===== src/rtl/uart_pkg.sv =====
// Shared UART definitions: port decode constant, transmit FSM encoding and
// default buffer depth used by the transmit and receive byte buffers.
package uart_pkg;

  localparam logic [15:0] UART_DATA_PORT = 16'h0000;
  localparam int          UART_TX_DEPTH  = 16;

  typedef enum logic [1:0] {
    IDLE      = 2'd0,
    LOAD      = 2'd1,
    WAIT_BUSY = 2'd2,
    WAIT_RDY  = 2'd3
  } tx_state_t;

endpackage


===== src/rtl/uart_fifo_mem.sv =====
// Generic DEPTH x 8 byte FIFO with registered count/full/empty and
// read-before-write behaviour when a push lands on the slot being popped.
module uart_fifo_mem
  import uart_pkg::*;
#(
  parameter int DEPTH = UART_TX_DEPTH,
  parameter int AW    = $clog2(DEPTH)
) (
  input  logic          clk,
  input  logic          reset,
  input  logic          push,
  input  logic          pop,
  input  logic [7:0]    din,
  output logic [7:0]    dout,
  output logic          drop,
  output logic [AW:0]   count,
  output logic          full,
  output logic          empty
);

  localparam logic [AW:0] FULL_CNT = (AW + 1)'(DEPTH);

  logic [7:0]    mem [DEPTH];
  logic [AW-1:0] wptr;
  logic [AW-1:0] rptr;
  logic [AW:0]   count_nxt;
  logic          pop_ok;
  logic          accept;

  // A push into a full buffer is still accepted when a pop frees a slot
  // on the same edge; the pop sees the old contents of that slot.
  assign pop_ok = pop & ~empty;
  assign accept = push & (~full | pop_ok);
  assign drop   = push & full & ~pop_ok;
  assign dout   = mem[rptr];

  always_comb begin
    count_nxt = count;
    unique case ({accept, pop_ok})
      2'b10:   count_nxt = count + (AW + 1)'(1);
      2'b01:   count_nxt = count - (AW + 1)'(1);
      default: count_nxt = count;
    endcase
  end

  always_ff @(posedge clk) begin
    if (reset) begin
      wptr  <= '0;
      rptr  <= '0;
      count <= '0;
      full  <= 1'b0;
      empty <= 1'b1;
    end else begin
      if (accept) wptr <= wptr + AW'(1);
      if (pop_ok) rptr <= rptr + AW'(1);
      count <= count_nxt;
      full  <= (count_nxt == FULL_CNT);
      empty <= (count_nxt == '0);
    end
  end

  // Storage carries no reset; occupancy alone says which entries are valid.
  always_ff @(posedge clk) begin
    if (accept) mem[wptr] <= din;
  end

endmodule


===== src/rtl/uart_tx_fifo.sv =====
// Transmit byte buffer: queues processor writes and hands them one at a time
// to the UART transmit engine over its load/txrdy handshake.
module uart_tx_fifo
  import uart_pkg::*;
#(
  parameter int DEPTH = UART_TX_DEPTH,
  parameter int AW    = $clog2(DEPTH)
) (
  input  logic          clk,
  input  logic          reset,
  input  logic          wr,
  input  logic [7:0]    din,
  input  logic          txrdy,
  input  logic          clr_ovr,
  output logic          load,
  output logic [7:0]    tx_data,
  output logic          full,
  output logic          empty,
  output logic [AW:0]   count,
  output logic          ovr
);

  tx_state_t  state;
  tx_state_t  state_nxt;
  logic       pop;
  logic       drop;
  logic [7:0] head;

  uart_fifo_mem #(
    .DEPTH (DEPTH),
    .AW    (AW)
  ) u_mem (
    .clk   (clk),
    .reset (reset),
    .push  (wr),
    .pop   (pop),
    .din   (din),
    .dout  (head),
    .drop  (drop),
    .count (count),
    .full  (full),
    .empty (empty)
  );

  assign pop = (state == IDLE) & ~empty & txrdy;

  // After a load, wait for the engine to go busy and then idle again so a
  // slow txrdy drop can never cause the same byte to be loaded twice.
  always_comb begin
    state_nxt = state;
    unique case (state)
      IDLE:      if (pop)    state_nxt = LOAD;
      LOAD:                  state_nxt = WAIT_BUSY;
      WAIT_BUSY: if (!txrdy) state_nxt = WAIT_RDY;
      WAIT_RDY:  if (txrdy)  state_nxt = IDLE;
      default:               state_nxt = IDLE;
    endcase
  end

  always_ff @(posedge clk) begin
    if (reset) begin
      state   <= IDLE;
      load    <= 1'b0;
      tx_data <= 8'h00;
      ovr     <= 1'b0;
    end else begin
      state <= state_nxt;
      load  <= pop;
      if (pop) tx_data <= head;
      if (drop)         ovr <= 1'b1;
      else if (clr_ovr) ovr <= 1'b0;
    end
  end

endmodule


===== config.mk =====
export PLATFORM = ihp-sg13g2
export DESIGN_NAME = uart_tx_fifo
export DESIGN_NICKNAME = d
export VERILOG_FILES = /design/src/rtl/uart_pkg.sv /design/src/rtl/uart_fifo_mem.sv /design/src/rtl/uart_tx_fifo.sv
export SDC_FILE = /design/constraint.sdc
export NUM_CORES = 1
export LEC_CHECK = 0
export ABC_AREA = 1
export BUFFER_PORTS_ARGS = -buffer_cell sg13g2_buf_2
export CORE_MARGIN = 24
export CORE_UTILIZATION = 40
export DETAILED_ROUTE_END_ITERATION = 16
export PLACE_DENSITY = 0.62
export SETUP_SLACK_MARGIN = 0.05
export SLEW_MARGIN = 15
export SYNTH_ARGS = -nofsm -noshare
export SYNTH_HDL_FRONTEND = slang
export SYNTH_SLANG_ARGS = --single-unit
export TNS_END_PERCENT = 10

===== constraint.sdc =====
create_clock -name clk -period 1.6 [get_ports clk]
set_clock_uncertainty 0.15 [all_clocks]
set_input_delay 0.08 -clock clk [delete_from_list [all_inputs] [get_ports clk]]
set_output_delay 0.08 -clock clk [all_outputs]
set_load 0.005 [all_outputs]

# [Yosys cells after proc, flatten, opt, wreduce, memory -nomap -nowiden]
# Memories as Yosys holds them, arrays and structs flattened. A register that Yosys moved wholly into a read port is not among the register bits.
# Index checks and enable logic that the tools add are counted.
[totals] memories=1 reg_bits=19 ram_bits=128 wordCells=45 out_inout_bits=17 in_bits=13
[classes] n_mux=9 n_eq_ne=9 n_reduce_logical=4 n_bitwise=10 addsub=4
[memory_table] memory="u_mem.mem" depth=16 width=8 rd=1 rd_ports_with_merged_regs=1 wr=1 line_no="uart_fifo_mem.sv:23" text="logic [7:0] mem [DEPTH];"
[ops] cell="$pmux W5 S2" n=1
[ops] cell="$add A4 B1 Y4 const B" n=2
[ops] cell="$pmux W2 S4" n=1
[ops] cell="$and A1 B1 Y1" n=6
[ops] cell="$eq A2 B2 Y1 const B" n=3
[ops] cell="$mux W2" n=3
[ops] cell="$ne A2 B2 Y1 const B" n=3
[ops] cell="$add A5 B1 Y5 const B" n=1
[ops] cell="$eq A5 B5 Y1 const B" n=1
[ops] cell="$logic_not A5 Y1" n=1
[ops] cell="$sub A5 B1 Y5 const B" n=1
[ops] cell="$eq A2 B1 Y1 const B" n=2
[ops] cell="$mux W1" n=4
[ops] cell="$not A1 Y1" n=3
[ops] cell="$reduce_and A3 Y1" n=1
[ops] cell="$logic_not A2 Y1" n=1
[ops] cell="$reduce_bool A2 Y1" n=1
[ops] cell="$or A1 B1 Y1" n=1

# [Logic depth before layout (Yosys ltp)]
# Gate-level depths: netlist of run 1.
[logic_depth] depth_word=9 mapped_depth=15 mapped_depth_nobuf=14

# [Cells and area by module]
# A second synthesis of run 1 with hierarchy kept.
[hier_totals] hier_cells=901 area_unflattened_um2=14077.9
[modules_own_cells] mod="uart_fifo_mem" instances=1 cells_per_inst=832 seq_area_each_um2=7201.4 area_each_um2=12947.5
[modules_own_cells] mod="uart_tx_fifo" instances=1 cells_per_inst=69 seq_area_each_um2=587.9 area_each_um2=1130.4

# [Worst setup path after synthesis of run 1]
# No wires, ideal clock.
[synth_timing] path_kind="register to register" startpoint="register state[1]" endpoint="memory u_mem.mem[2][6]" path_stages_with_launch=12 n_path_buf=2 path_slack_ps=229 required_time_ps=1323 arrival_ps=1095 period_less_slack_ps=1371 setup_ps=127 cell_sequence="dfrbpq_1 -> nor2_2 -> nand2_2 -> inv_8 -> o21ai_1 -> inv_2 -> and3_1 -> buf_8 -> nand2_2 -> buf_8 -> nand2_1 -> o21ai_1"
[synth_via] elab_chain_len=8
[synth_lines] element="start: declaration" line_no="uart_tx_fifo.sv:23" text="tx_state_t state;"
[synth_lines] element="start signal: assignment" line_no="uart_tx_fifo.sv:67" text="state <= state_nxt;"
[synth_lines] element="$logic_not A2 Y1" line_no="uart_tx_fifo.sv:45" text="assign pop = (state == IDLE) & ~empty & txrdy;"
[synth_lines] element="$and A1 B1 Y1 (2 in a row)" line_no="uart_tx_fifo.sv:45"
[synth_lines] element="$and A1 B1 Y1" line_no="uart_fifo_mem.sv:32" text="assign pop_ok = pop & ~empty;"
[synth_lines] element="$or A1 B1 Y1" line_no="uart_fifo_mem.sv:33" text="assign accept = push & (~full | pop_ok);"
[synth_lines] element="$and A1 B1 Y1" line_no="uart_fifo_mem.sv:33"
[synth_lines] element="$mux W1" line_no="uart_fifo_mem.sv:64" text="if (accept) mem[wptr] <= din;"
[synth_lines] element="$mux W1 (not written as such)" line_no="uart_fifo_mem.sv:64"
[synth_lines] element="end: declaration" line_no="uart_fifo_mem.sv:23"
# No other way between the ends.

# [Worst setup path in the final report of run 1]
[layout_timing] startpoint="register state[0]" endpoint="memory u_mem.mem[14][6]"
# The elaborated chain is that of the path after synthesis.

==> results of run 1 <==
-- layer usage --
layer,GRT usage (%),vias to the layer above
Metal5,0,-
Metal4,0.0167,0
Metal3,11.4,77
Metal2,16.4,2778
Metal1,-,3318
-- sequential cells by signal (all words and copies together) (netlist names) --
signal,count
u_mem.empty,1
state,2
tx_data,8
u_mem.full,1
ovr,1
load,1
u_mem.wptr,4
u_mem.mem,128
u_mem.count,5
u_mem.rptr,4
-- final cells by class --
type | instances | area, um^2 | share of cell area [%]
Sequential cell | 155 | 7600 | 45.0
Inverter | 32 | 201 | 1.19
Clock inverter | 5 | 27.2 | 0.161
Clock buffer | 49 | 1500 | 8.91
Tie cell | 155 | 1120 | 6.66
Timing Repair Buffer | 158 | 1500 | 8.91
Multi-Input combinational cell | 564 | 4920 | 29.2
-- Yosys cell counts --
master / count / share of area, %
nand2_1: 161 / 8.8
dfrbpq_1: 155 / 57
o21ai_1: 153 / 10
nand3_1: 63 / 4.3
a21oi_1: 45 / 3.1
nand2b_1: 42 / 2.9
nor2_1: 41 / 2.2
buf_1: 34 / 1.9
inv_1: 28 / 1.1
nand2_2: 13 / 1.1
a221oi_1: 12 / 1.3
buf_4: 9 / 0.99
nor3_1: 7 / 0.48
a22oi_1: 6 / 0.49
buf_2: 6 / 0.41
buf_8: 5 / 0.89
nor2b_1: 5 / 0.34
nor2_2: 4 / 0.33
xnor2_1: 4 / 0.44
and2_1: 3 / 0.21
and3_1: 2 / 0.19
inv_2: 2 / 0.11
a21oi_2: 1 / 0.11
inv_4: 1 / 0.082
inv_8: 1 / 0.14
mux2_1: 1 / 0.14
nor3_2: 1 / 0.12
tiehi: 1 / 0.055
-- repair_timing --
| item | 4_1_cts | 5_1_grt |
|---|---|---|
| setup endpoints to repair | 38 | 116 |
| hold buffers | 11 | 0 |
| pin swaps | 1 | 10 |
| resized for setup | 0 | 33 |
| setup buffers | 1 | 21 |
| hold endpoints to repair | 44 | 0 |
-- per-stage QoR --
stage	util, %	total power [uW]	area [um^2]	setup WS, ns	instances
floorplan	-	6430	14400	0.229	960
global placement	46.1	6730	14900	0.0500	1031
detailed placement	46.1	6740	14900	0.00206	1031
CTS	51.4	11100	16600	0.00371	1097
global route	52.2	11400	16900	0.00257	1118
finish	52.2	11000	16900	0.104	1118
-- final timing paths --
kind | start | end | slack [ns] | depth (start not counted)
setup / recovery | state[0]$_SDFFE_PP0P_ | u_mem.mem[14][6]$_DFFE_PP_ | 0.10 | 9
hold reg to reg | u_mem.mem[8][4]$_DFFE_PP_ | u_mem.mem[8][4]$_DFFE_PP_ | 0.14 | 2
setup reg to reg | state[0]$_SDFFE_PP0P_ | u_mem.mem[14][6]$_DFFE_PP_ | 0.10 | 9
hold / removal | din[1] | u_mem.mem[15][1]$_DFFE_PP_ | 0.02 | 4
-- power by group through the flow --
stage                     Clock, uW  Combinational (uW)  Sequential, uW
final                          4300                 896            5850
after global placement            0                 835            5890
after global routing           4520                1020            5880
after CTS                      4340                 871            5850
after floorplan                   0                 584            5850
after detailed placement          0                 843            5890
-- cells in the final DEF, fill, tap and decap left out, types with 2 or more instances in the layout --
cell / count
inv_1: 32
inv_4: 2
nand2_2: 14
buf_1: 78
a22oi_1: 6
xnor2_1: 4
and2_1: 3
buf_2: 53
nor2_1: 39
nor3_1: 7
nor2_2: 6
a21oi_2: 2
buf_8: 38
nand2b_1: 42
buf_4: 11
dlygate4sd3_1: 11
dfrbpq_1: 154
o21ai_1: 153
inv_2: 2
nand3_1: 63
a221oi_1: 12
nor2b_1: 5
nand2_1: 160
a21oi_1: 44
buf_16: 16
tiehi: 155
-- critical path: stages, from the launching register on --
cell,delay (ns)
dfrbpq_1,0.18
nor2_2,0.09
nand2_2,0.12
inv_8,0.04
o21ai_1,0.15
inv_2,0.07
and3_2,0.19
nand2_2,0.09
buf_1,0.17
o21ai_1,0.11
-- cells by family after synthesis --
group,share of synthesized area (%)
simple gates,21.0
buf+inv,5.63
compound gates,15.5
flops,57.3
xor+xnor,0.438
other cells,0.0548
mux,0.137
==> metrics.md, run 1 <==
| Metric | Value |
|---|---|
| Status | finished with violations |
| Failing checks | fanout limit |
| Crit path time final | 1.50 ns |
| Mapped cell area | 13300 um^2 |
| Root buf cell | buf_8 |
| Peak supply drop | 20.6 mV |
| Longest Clk Path Bufs | 3 |
| Critical Path Source Type | flip-flop |
| Die height | 230 um |
| Aggregate global routing overflow | 0 |
| Synthesis-to-layout area growth | 27.4% |
| FF+latch count, synth | 155 |
| 1st-iter DRT viols | 268 |
| CTS Sinks | 155 |
| Layout cell share with drive strength beyond 1 | 13.2% |
| Drt via density | 5.52 |
| Final Hold Fails | 0 |
| Synth unique cells | 28 |
| Sequential cell area fraction in the yosys report | 57.3% |
| Pins Over Slew Limit | 0 |
| WS Path Type | reg -> reg |
| Number of diodes | 0 |
| First-pass GRT wire length | 41.0 mm |
| Max Clk Rate | 668 MHz |
| Worst Path Arrival | 1.58 ns |
| Chip width | 230 um |
| Max Cap Viol | 0 |
| Worst Max-Slew Pin Slew | 0.291 ns |
| GP Congestion | 0.474 |
| Nets | 1128 |
| Fin Hold WS | 0.0231 ns |
| Htree depth | 5 |
| DR WL/cell | 23.9 um |
| Worst-path fanout max | 8 |
| Sw frac | 18.0% |
| Cells after synthesis | 806 |
| RSZ-0062 raised after global routing | yes |
| Post-DRT Antenna Nets | 0 |
| Internal power | 9060 uW |
| Top layer in use | Metal4 |
| Post-DP HPWL | 20.0 mm |
| Final setup fails | 0 |
| Sequential Power Share | 53.0% |
| Io pins | 30 |
| CTS tree | built |
| HP Class | in -> reg |
| Post-Syn Area per Cell | 16.4 um^2 |
| Crit path required time | 1.69 ns |
| Clock power frac | 38.9% |
| Clk slew on worst S/H paths | 0.02 ns |
| Power per cell area | 654 nW/um^2 |
| DRC viols | 0 |
| Initial antenna violation count | 0 |
| LEAKAGE | 1.06 uW |
| DR WL Metal4 | 529 um |
| Comb pwr share | 8.1% |
| Worst-skew pair later-pin latency | 0.37 ns |
| Buffers on Ports | 29 |
| Drt first pass iters | 4 |
| DR vias | 6173 |
| Part of the cycle the worst path needs | 93.5% |
| Routed WL | 26.8 mm |
| FP Rows | 47 |
| Core Area | 32300 um^2 |
| # Taps | 0 |
| Setup TNS | 0 ns |
| Metal2 Wirelength | 13.9 mm |
| Metal3 routed WL | 12.3 mm |
| Synth warn | 1 |
| Relative slew margins | 88.4% |
| Die Area | 52900 um^2 |
| Psw | 1990 uW |
| Initial Utilization | 41.0% |
| Largest net degree at the start of global routing | 17 |
| Fillers | 1862 |
| Max-fanout violation count | 1 |
| GRT Resource Usage Total | 6.84% |
| CTS Buf Count | 49 |
| Crit end category | flip-flop |
| Vias in the first global route | 6167 |
No activity file was read; power rests on OpenSTA's default activity.
==> inputs of run 2 (changes only) <==
CORE_UTILIZATION = 60   (was 40)
HOLD_SLACK_MARGIN = 0.15   (was unset)
MAX_ROUTING_LAYER = Metal4   (was unset)
PLACE_DENSITY = 0.85   (was 0.62)
==> metrics.md, run 2 (synthesis gave the netlist of run 1 again) <==
| Metric | Value |
|---|---|
| Worst-skew pair later-pin latency | 0.38 ns (about the same) |
| Peak supply drop | 13.2 mV (-36%) |
| GR peak layer | Metal2 |
| Max Cap Viol | 0 (unchanged) |
| Pins Over Slew Limit | 0 (unchanged) |
| GRT Resource Usage Total | 15.1% (+8.3 points) |
| DR WL Metal4 | 4.21 mm (+700%) |
| CTS tree | built |
| LEAKAGE | 0.380 uW (-64%) |
| Worst Path Arrival | 1.79 ns (+0.21 ns) |
| WS Path Type | reg -> reg |
| First-pass GRT wire length | 49.0 mm (+20%) |
| Most common cell after layout, fill and taps aside | tiehi |
| Drt via density | 6.50 (+18%) |
| Reg-to-reg slack, setup | -0.09 ns (-0.20 ns) |
| CTS Buf Count | 49 (unchanged) |
| Clock power frac | 38.2% (-0.7 points) |
| Largest net degree at the start of global routing | 17 (unchanged) |
| Worst Setup SP | u_mem.empty$_SDFF_PP1_ |
| Reg with most FFs | u_mem.mem |
| Crit path time final | 1.69 ns (+0.197 ns) |
| # Taps | 0 (unchanged) |
| Initial Utilization | 62.2% (+21 points) |
| Worst-path fanout max | 4 (-4) |
| CTS Sinks | 155 (unchanged) |
| Min-delay src | u_mem.mem[15][1]$_DFFE_PP_ |
| Worst path most repeated cell | nand2_1 |
| 1st-iter DRT viols | 758 (+180%) |
| Max reg flops | 128 (unchanged) |
| Post-DRT Antenna Nets | 0 (unchanged) |
| Max-fanout violation count | 1 (unchanged) |
| Part of the cycle the worst path needs | 106% (+12 points) |
| Placed Cells | 1029 (-0.19%) |
| Most frequent cells in the layout | tiehi, o21ai_1, dfrbpq_1, nand2_1, dlygate4sd3_1 |
| Fin Hold WS | 0.140 ns (+0.117 ns) |
| Htree depth | 5 (unchanged) |
| RSZ-0062 raised after global routing | yes |
| Vias in the first global route | 7103 (+15%) |
| Die Area | 38700 um^2 (-27%) |
| Fillers | 602 (-68%) |
| Metal2 Wirelength | 17.4 mm (+25%) |
| Drt first pass iters | 5 (+1) |
| DRC viols | 0 (unchanged) |
| Longest Clk Path Bufs | 3 (unchanged) |
| GP Congestion | 0.646 (+36%) |
| Synthesis-to-layout area growth | 37.0% |
| Buffers on Ports | 29 (unchanged) |
| RR Startpoint | u_mem.empty$_SDFF_PP1_ |
| Setup WS post-layout | -0.0933 ns (-0.197 ns) |
| Flip-flop and latch area | 7600 um^2 (about the same) |
| Design Area, Final | 18200 um^2 (+7.6%) |
| Reg2reg path depth | 12 (+3) |
| Power per cell area | 632 nW/um^2 (-3.4%) |
| GRT Metal2 Usage | 27.8% (+11 points) |
| Final setup fails | 45 (+45) |
| Failing checks | fanout limit, setup timing |
| Crit path capture | u_mem.full$_SDFF_PP0_ |
| Grt Metal4 use | 1.30% (+1.3 points) |
| Aggregate global routing overflow | 0 (unchanged) |
| Nets | 1195 (+5.9%) |
| Comb pwr share | 10.5% (+2.4 points) |
| Crit path required time | 1.70 ns (about the same) |
| Crit path max-delay cell type | dfrbpq_1 |
| Internal power | 9210 uW (+1.7%) |
| Psw | 2270 uW (+14%) |
| Crit-path max cell delay | 0.21 ns (+0.02 ns) |
| Metal3 Track Usage GR | 16.1% (+4.7 points) |
| Chip width | 197 um (-15%) |
| Root buf cell | buf_8 |
| Io pins | 30 (unchanged) |
| Status | finished with violations |
| DR WL/cell | 30.5 um (+27%) |
| Crit end category | flip-flop |
| Regs by FF count | u_mem.mem (128), tx_data (8), u_mem.count (5) |
| DR vias | 7700 (+25%) |
| Post-DP Area | 14800 um^2 (-0.35%) |
| Relative slew margins | 87.4% (-0.97 points) |
| Tot Pwr | 11500 uW (+4.0%) |
| Initial antenna violation count | 0 (unchanged) |
| Sequential Power Share | 51.2% (-1.8 points) |
| Max Clk Rate | 591 MHz (-12%) |
| Critical Path Source Type | flip-flop |
| Number of diodes | 0 (unchanged) |
| Crit path cell chain | nor2_2 > nand2_2 > buf_1 > nand3_1 > nand2_2 > inv_1 > nand2_1 > nand2_1 > nor2b_1 > nand2_1 > nor2_2 > nor2b_2 |
| FP Rows | 38 (-19%) |
| Routed WL | 36.1 mm (+35%) |
| Post-Route Utilization | 85.3% (+33 points) |
| Layout cell share with drive strength beyond 1 | 15.9% (+2.7 points) |
| Clk slew on worst S/H paths | 0.03 ns (about the same) |
| Worst r2r dst | u_mem.full$_SDFF_PP0_ |
| Die height | 197 um (-15%) |
| Post-DP HPWL | 18.9 mm (-5.2%) |
| HP Class | reg -> reg |
| Worst Max-Slew Pin Slew | 0.315 ns (+0.0244 ns) |
| Final Hold Fails | 0 (unchanged) |
| Core Area | 21300 um^2 (-34%) |
| Sw frac | 19.8% (+1.8 points) |
| Finished Layout Cells | 1185 (+6.0%) |
| Metal3 routed WL | 14.5 mm (+18%) |
| Multi-input logic area | 5020 um^2 (+2.0%) |
[run 2: changes by cell type in the layout (fill, tap and decap cells not counted), sizes merged]
cell,change
buf,+5
dlygate4sd3,+62
[run 2: power by group through the flow]
stage	combinational (uW)	sequential [uW]	clock [uW]
2_1_floorplan	584	5850	0
3_3_place_gp	799	5890	0
3_5_place_dp	822	5900	0
4_1_cts	1010	5850	4300
5_1_grt	1300	5900	4560
6_report	1210	5880	4390
[run 2: worst min-delay path by stage]
stage,cells past startpoint,slack (ns),endpoint
6_report,2,0.14,u_mem.mem[15][1]$_DFFE_PP_
4_1_cts,2,0.15,u_mem.mem[14][2]$_DFFE_PP_
5_1_grt,2,0.16,u_mem.mem[15][1]$_DFFE_PP_
3_3_place_gp,2,0.08,ovr$_SDFFE_PP0P_
2_1_floorplan,2,0.05,ovr$_SDFFE_PP0P_
3_5_place_dp,2,0.09,tx_data[6]$_SDFFE_PP0P_
[run 2: timing repair]
action / 4_1_cts / 5_1_grt
setup buffers: 1 / 28
hold buffers: 73 / 0
hold endpoints to repair: 155 / 0
pin swaps: 1 / 23
endpoints found under the setup margin: 20 / 137
gates resized for setup: 2 / 95
[run 2: worst max-delay path: cells and delay by family (launching register included)]
family | cells | cell delay [ns]
simple gates | 10 | 1.00
flops | 1 | 0.21
buf+inv | 2 | 0.19
[run 2: layout make-up]
type / count / area share (%)
sequential: 155 / 41.8
clock buffer: 49 / 8.28
clock inverter: 5 / 0.150
timing repair buffer: 225 / 14.8
inverter: 32 / 1.09
multi-input combinational: 564 / 27.6
tie: 155 / 6.19
[run 2: through the flow]
step / setup slack, ns / setup TNS (ns)
CTS: 0.0303 / 0
floorplan: 0.229 / 0
finish: -0.0933 / -1.28
detailed placement: 0.0340 / 0
global placement: 0.0631 / 0
global route: -0.172 / -5.54
[run 2: metal layers]
layer	share of wire, %	up-vias
Metal1	-	3434
Metal2	48	3629
Metal3	40	637
Metal4	12	0
Metal5	0	-
